<file path="src/rtl/wb_stage.sv">
// MEM/WB pipeline register and register-file writeback driver.
// Resolves rt/rd and ALU/load muxes at capture, issues one write per instruction, offers bypass.
module wb_stage #(
    parameter int unsigned DATA_W = 32,
    parameter int unsigned CNT_W  = 16
) (
    input  logic              clk,
    input  logic              rst_n,
    input  logic              stall,
    input  logic              flush,
    input  logic              in_valid,
    input  logic              in_reg_write,
    input  logic              in_reg_dst,
    input  logic              in_mem_to_reg,
    input  logic [4:0]        in_rt,
    input  logic [4:0]        in_rd,
    input  logic [DATA_W-1:0] in_alu_result,
    input  logic [DATA_W-1:0] in_mem_data,
    input  logic [4:0]        dec_rs,
    input  logic [4:0]        dec_rt,
    output logic              wb_reg_write,
    output logic [4:0]        wb_write_addr,
    output logic [DATA_W-1:0] wb_write_data,
    output logic              fwd_rs_hit,
    output logic              fwd_rt_hit,
    output logic [DATA_W-1:0] fwd_rs_data,
    output logic [DATA_W-1:0] fwd_rt_data,
    output logic [CNT_W-1:0]  retire_count
);

    localparam logic [1:0] StEmpty = 2'd0;
    localparam logic [1:0] StFresh = 2'd1;
    localparam logic [1:0] StHeld  = 2'd2;

    logic [1:0]        state_q, state_d;
    logic              reg_write_q, reg_write_d;
    logic [4:0]        addr_q, addr_d;
    logic [DATA_W-1:0] data_q, data_d;
    logic [CNT_W-1:0]  count_q, count_d;
    logic              retire;

    always_comb begin
        state_d     = state_q;
        reg_write_d = reg_write_q;
        addr_d      = addr_q;
        data_d      = data_q;
        if (flush || (!stall && !in_valid)) begin
            // Contents are cleared whenever the slot empties so outputs read zero.
            state_d     = StEmpty;
            reg_write_d = 1'b0;
            addr_d      = '0;
            data_d      = '0;
        end else if (!stall) begin
            state_d     = StFresh;
            reg_write_d = in_reg_write;
            addr_d      = in_reg_dst ? in_rd : in_rt;
            data_d      = in_mem_to_reg ? in_mem_data : in_alu_result;
        end else if (state_q != StEmpty) begin
            state_d = StHeld;
        end
    end

    assign retire  = (state_q != StEmpty) && (!stall || flush);
    assign count_d = count_q + CNT_W'(retire);

    always_ff @(posedge clk or negedge rst_n) begin
        if (!rst_n) begin
            state_q     <= StEmpty;
            reg_write_q <= 1'b0;
            addr_q      <= '0;
            data_q      <= '0;
            count_q     <= '0;
        end else begin
            state_q     <= state_d;
            reg_write_q <= reg_write_d;
            addr_q      <= addr_d;
            data_q      <= data_d;
            count_q     <= count_d;
        end
    end

    // Only the first cycle writes; in HELD the register file already has the value.
    assign wb_reg_write  = (state_q == StFresh) && reg_write_q;
    assign wb_write_addr = addr_q;
    assign wb_write_data = data_q;
    assign retire_count  = count_q;

    assign fwd_rs_hit  = wb_reg_write && (addr_q == dec_rs);
    assign fwd_rt_hit  = wb_reg_write && (addr_q == dec_rt);
    assign fwd_rs_data = fwd_rs_hit ? data_q : '0;
    assign fwd_rt_data = fwd_rt_hit ? data_q : '0;

endmodule
</file>
<file path="config.mk">
export PLATFORM = asap7
export DESIGN_NAME = wb_stage
export DESIGN_NICKNAME = d
export VERILOG_FILES = /design/src/rtl/wb_stage.sv
export SDC_FILE = /design/constraint.sdc
export NUM_CORES = 1
export LEC_CHECK = 0
export ABC_AREA = 1
export BUFFER_PORTS_ARGS = -buffer_cell BUFx2_ASAP7_75t_R
export CORE_MARGIN = 1
export CORE_UTILIZATION = 51
export CORNER = TC
export DETAILED_ROUTE_END_ITERATION = 16
export PLACE_DENSITY = 0.88
export RECOVER_POWER = 50
export SYNTH_ARGS = -nofsm -noshare
export SYNTH_HDL_FRONTEND = slang
export SYNTH_SLANG_ARGS = --single-unit
</file>
<file path="constraint.sdc">
# times in ps, capacitances in fF
create_clock -name clk -period 420 [get_ports clk]
set_input_delay 42 -clock clk [delete_from_list [all_inputs] [get_ports clk]]
set_output_delay 42 -clock clk [all_outputs]
set_load 2 [all_outputs]
</file>
==> impl_results.md <==
- Number of max-cap violations: 0
- Min-Delay Path Class: input pin to register
- Chip Height: 12.10 um
- Clock Path Buffers: 2
- Largest family of logic cells by synthesized area: simple AND/OR/NAND/NOR gates
- Htree depth: 2
- Diodes inserted: 0
- # DRC: 0
- Core Footprint: 100.3 um2
- Worst vdd ir: 1.826 mV
- WHS Path Cells: 3
- Final nets: 741
- Mapped Avg Cell Area: 0.1304 um2
- Clock latency on the worst-skew pair: 57 ps
- Fin. max-slew vios: 0
- Compound-Gate Fraction of Synth Area: 18.91%
- Post-synthesis cell area: 52.04 um2
- Pin count of the biggest net entering global routing: 57
- Slew @ Worst Pin: 264.9 ps
- Synthesis-stage register bit count: 56
- Simple-Gate Fraction of Synth Area: 26.67%
- Worst Path Class, Setup: register to primary output
- Data arrival time of the worst path: 336 ps
- Post-route setup slack: 42.16 ps
- Area growth syn-to-layout: 35.02%
- Count of different cell masters after synthesis: 28
- Adder-cell share of the synthesized area: 0%
- Fin. Hold Viols: 0
- Clock skew: 3.962 ps
- Vias: 4658
- RSZ-0062 raised after global routing: no
- Die Footprint: 146.4 um2
- Mapped Cells: 399
- Post_cts resized: 0
- Register area share after synthesis: 40.80%
- R2r worst-path depth: 6
- Setup TNS Final: 0 ps
- Slowest CP cell: DFFASRHQNx1
- Initial DRC Count: 154
- Worst relative slew slack: 17.23%
- Fin crit period: 377.8 ps
- Port buffer count: 211
- CTS clock-pin slew for the worst setup and hold paths: 50 ps
- CP startpoint kind: register
- Total GRT Usage: 11.23%
- Crit path largest cell delay: 82 ps
- Status: finished clean
- CTS tree: done
- Syn. warnings: 1
- Fillers: 569
- Worst setup EP type: primary output
- Vias in the first global route: 4520
- Final ANT Viol Nets: 0
- Clock Sinks: 56
- First-pass GRT wire length: 2171 um
- Postcts setup bufs: 0
- Final period utilization: 89.96%
- Post-synthesis xor/xnor area fraction: 3.082%
- Worst-path fanout max: 33
- Row count: 37
- Routed WL: 1377 um
- Clock tree root driver cell: BUFx2
- Worst-path cell chain: INVx2 > AND3x4 > AND2x4 > NAND2x2 > NOR2x2 > AND2x2 > BUFx2
- Fmax: 2647 MHz
- Num CTS Buffers: 5
- Multi-input logic area: 25.33 um2
- DRT Pass-1 Iters: 4
- Worst slack at placement: 108.7 ps
- GPL Wtd Cong: 0.5449
- DP HPWL: 1074 um
- Die width: 12.10 um
- Power per Cell Area: 4274 mW/mm2
- P_leak: 0.05875 uW
- Final setup viols: 0
- Io pins: 212
- Total grt overflow: 0
- Register area: 21.23 um2
- Critical Path RT: 378 ps
- DR vias/cell: 6.434
- Share of layout cells above drive strength 1: 53.69%
- Initial Util: 51.86%
- Routed len/inst: 1.902 um
-- cells in the final DEF, fill, tap and decap left out, drive strengths merged --
master / Yosys / routed
AND3: 7 / 7
AOI22: 1 / 1
AOI21: 7 / 7
DFFASRHQN: 56 / 56
XOR2: 10 / 10
NAND2: 9 / 9
INV: 65 / 65
TIEHI: 1 / 56
BUF: 25 / 221
AO22: 4 / 4
AO32: 38 / 38
NAND3: 3 / 3
AND2: 106 / 106
OA22: 4 / 4
NOR3: 1 / 1
AO21: 37 / 37
NOR2: 23 / 23
OA21: 1 / 1
OR3: 1 / 1
-- cell type report --
| class | count | area share (%) |
|---|---|---|
| Inverter | 65 | 4.109 |
| Tie cell | 56 | 3.486 |
| Tap cell | 74 | 3.071 |
| Sequential cell | 56 | 30.21 |
| Clock buffer | 8 | 0.9753 |
| Multi-Input combinational cell | 252 | 36.04 |
| Timing Repair Buffer | 213 | 22.10 |
-- power by group --
part / switching [uW] / internal, uW / total [uW] / leakage, uW
registers: 10.8 / 115 / 126 / 0.00839
clock network: 47.2 / 24.9 / 72.1 / 0.000716
logic: 52.8 / 49.2 / 102 / 0.0497
total: 111 / 189 / 300 / 0.0588
-- cells in the mapped netlist (all sizes together) --
master | instances | share of area (%)
INV | 65 | 5.6
NAND3 | 3 | 0.92
XOR2 | 10 | 3.1
OA21 | 1 | 0.20
AND2 | 106 | 18
NOR3 | 1 | 0.31
BUF | 25 | 4.8
AO32 | 38 | 8.5
DFFASRHQN | 56 | 41
AO22 | 4 | 1.0
OR3 | 1 | 0.17
AOI22 | 1 | 0.28
TIEHI | 1 | 0.084
NOR2 | 23 | 4.1
AND3 | 7 | 1.4
OA22 | 4 | 1.1
AOI21 | 7 | 1.6
AO21 | 37 | 6.2
NAND2 | 9 | 1.7
-- routing by layer --
metal | track usage, % | wire [um]
M2 | 24.41 | 458
M3 | 21.95 | 636
M4 | 3.648 | 170
M5 | 5.394 | 111
M6 | 0 | 0
M7 | 0 | 0
-- cell families (layout without fill, tap and decap cells) --
family,after synthesis,in the layout
flops,56,56
other cells,1,56
simple gates,150,150
buf+inv,90,286
xor+xnor,10,10
compound gates,92,92
-- worst max-delay path: cells and delay by family (launching register included) --
kind | cells | cell delay, ps
buffers and inverters | 2 | 35
and+or+nand+nor | 5 | 153
DFF | 1 | 82
-- sequential cells by signal, summed over array words and instances (netlist names) --
| name | cells |
|---|---|
| wb_write_data | 32 |
| retire_count | 16 |
| wb_write_addr | 5 |
| state_q | 2 |
| reg_write_q | 1 |
-- what timing repair did --
action                                 4_1_cts  5_1_grt
endpoints found under the hold margin        1        0
setup endpoints to repair                    0        0
hold buffers                                 1        0
-- per-stage QoR --
| step | hold slack, ps | util (%) | power, uW | area, um2 | instances |
|---|---|---|---|---|---|
| floorplan | 20.84 | - | 197.6 | 54.44 | 454 |
| global route | 6.819 | 70.02 | 310.4 | 70.26 | 724 |
| detailed placement | 66.19 | 69.31 | 232.2 | 69.55 | 715 |
| global placement | 65.42 | 69.31 | 230.4 | 69.55 | 715 |
| CTS | 9.205 | 70.07 | 301.5 | 70.30 | 724 |
| finish | 9.797 | 70.02 | 300.3 | 70.26 | 724 |
-- path summary, 6_finish.rpt --
kind                              startpoint                end  slack (ps)
min reg2reg                      reg_write_q        reg_write_q          71
min                        in_alu_result[20]  wb_write_data[20]          10
max                               state_q[0]    fwd_rt_data[20]          42
max reg2reg                  retire_count[3]   retire_count[11]         174
min in group asynchronous              rst_n    retire_count[5]          21
max in group asynchronous              rst_n   wb_write_addr[4]         338
Note: power is estimated with default switching activity, not from simulation.
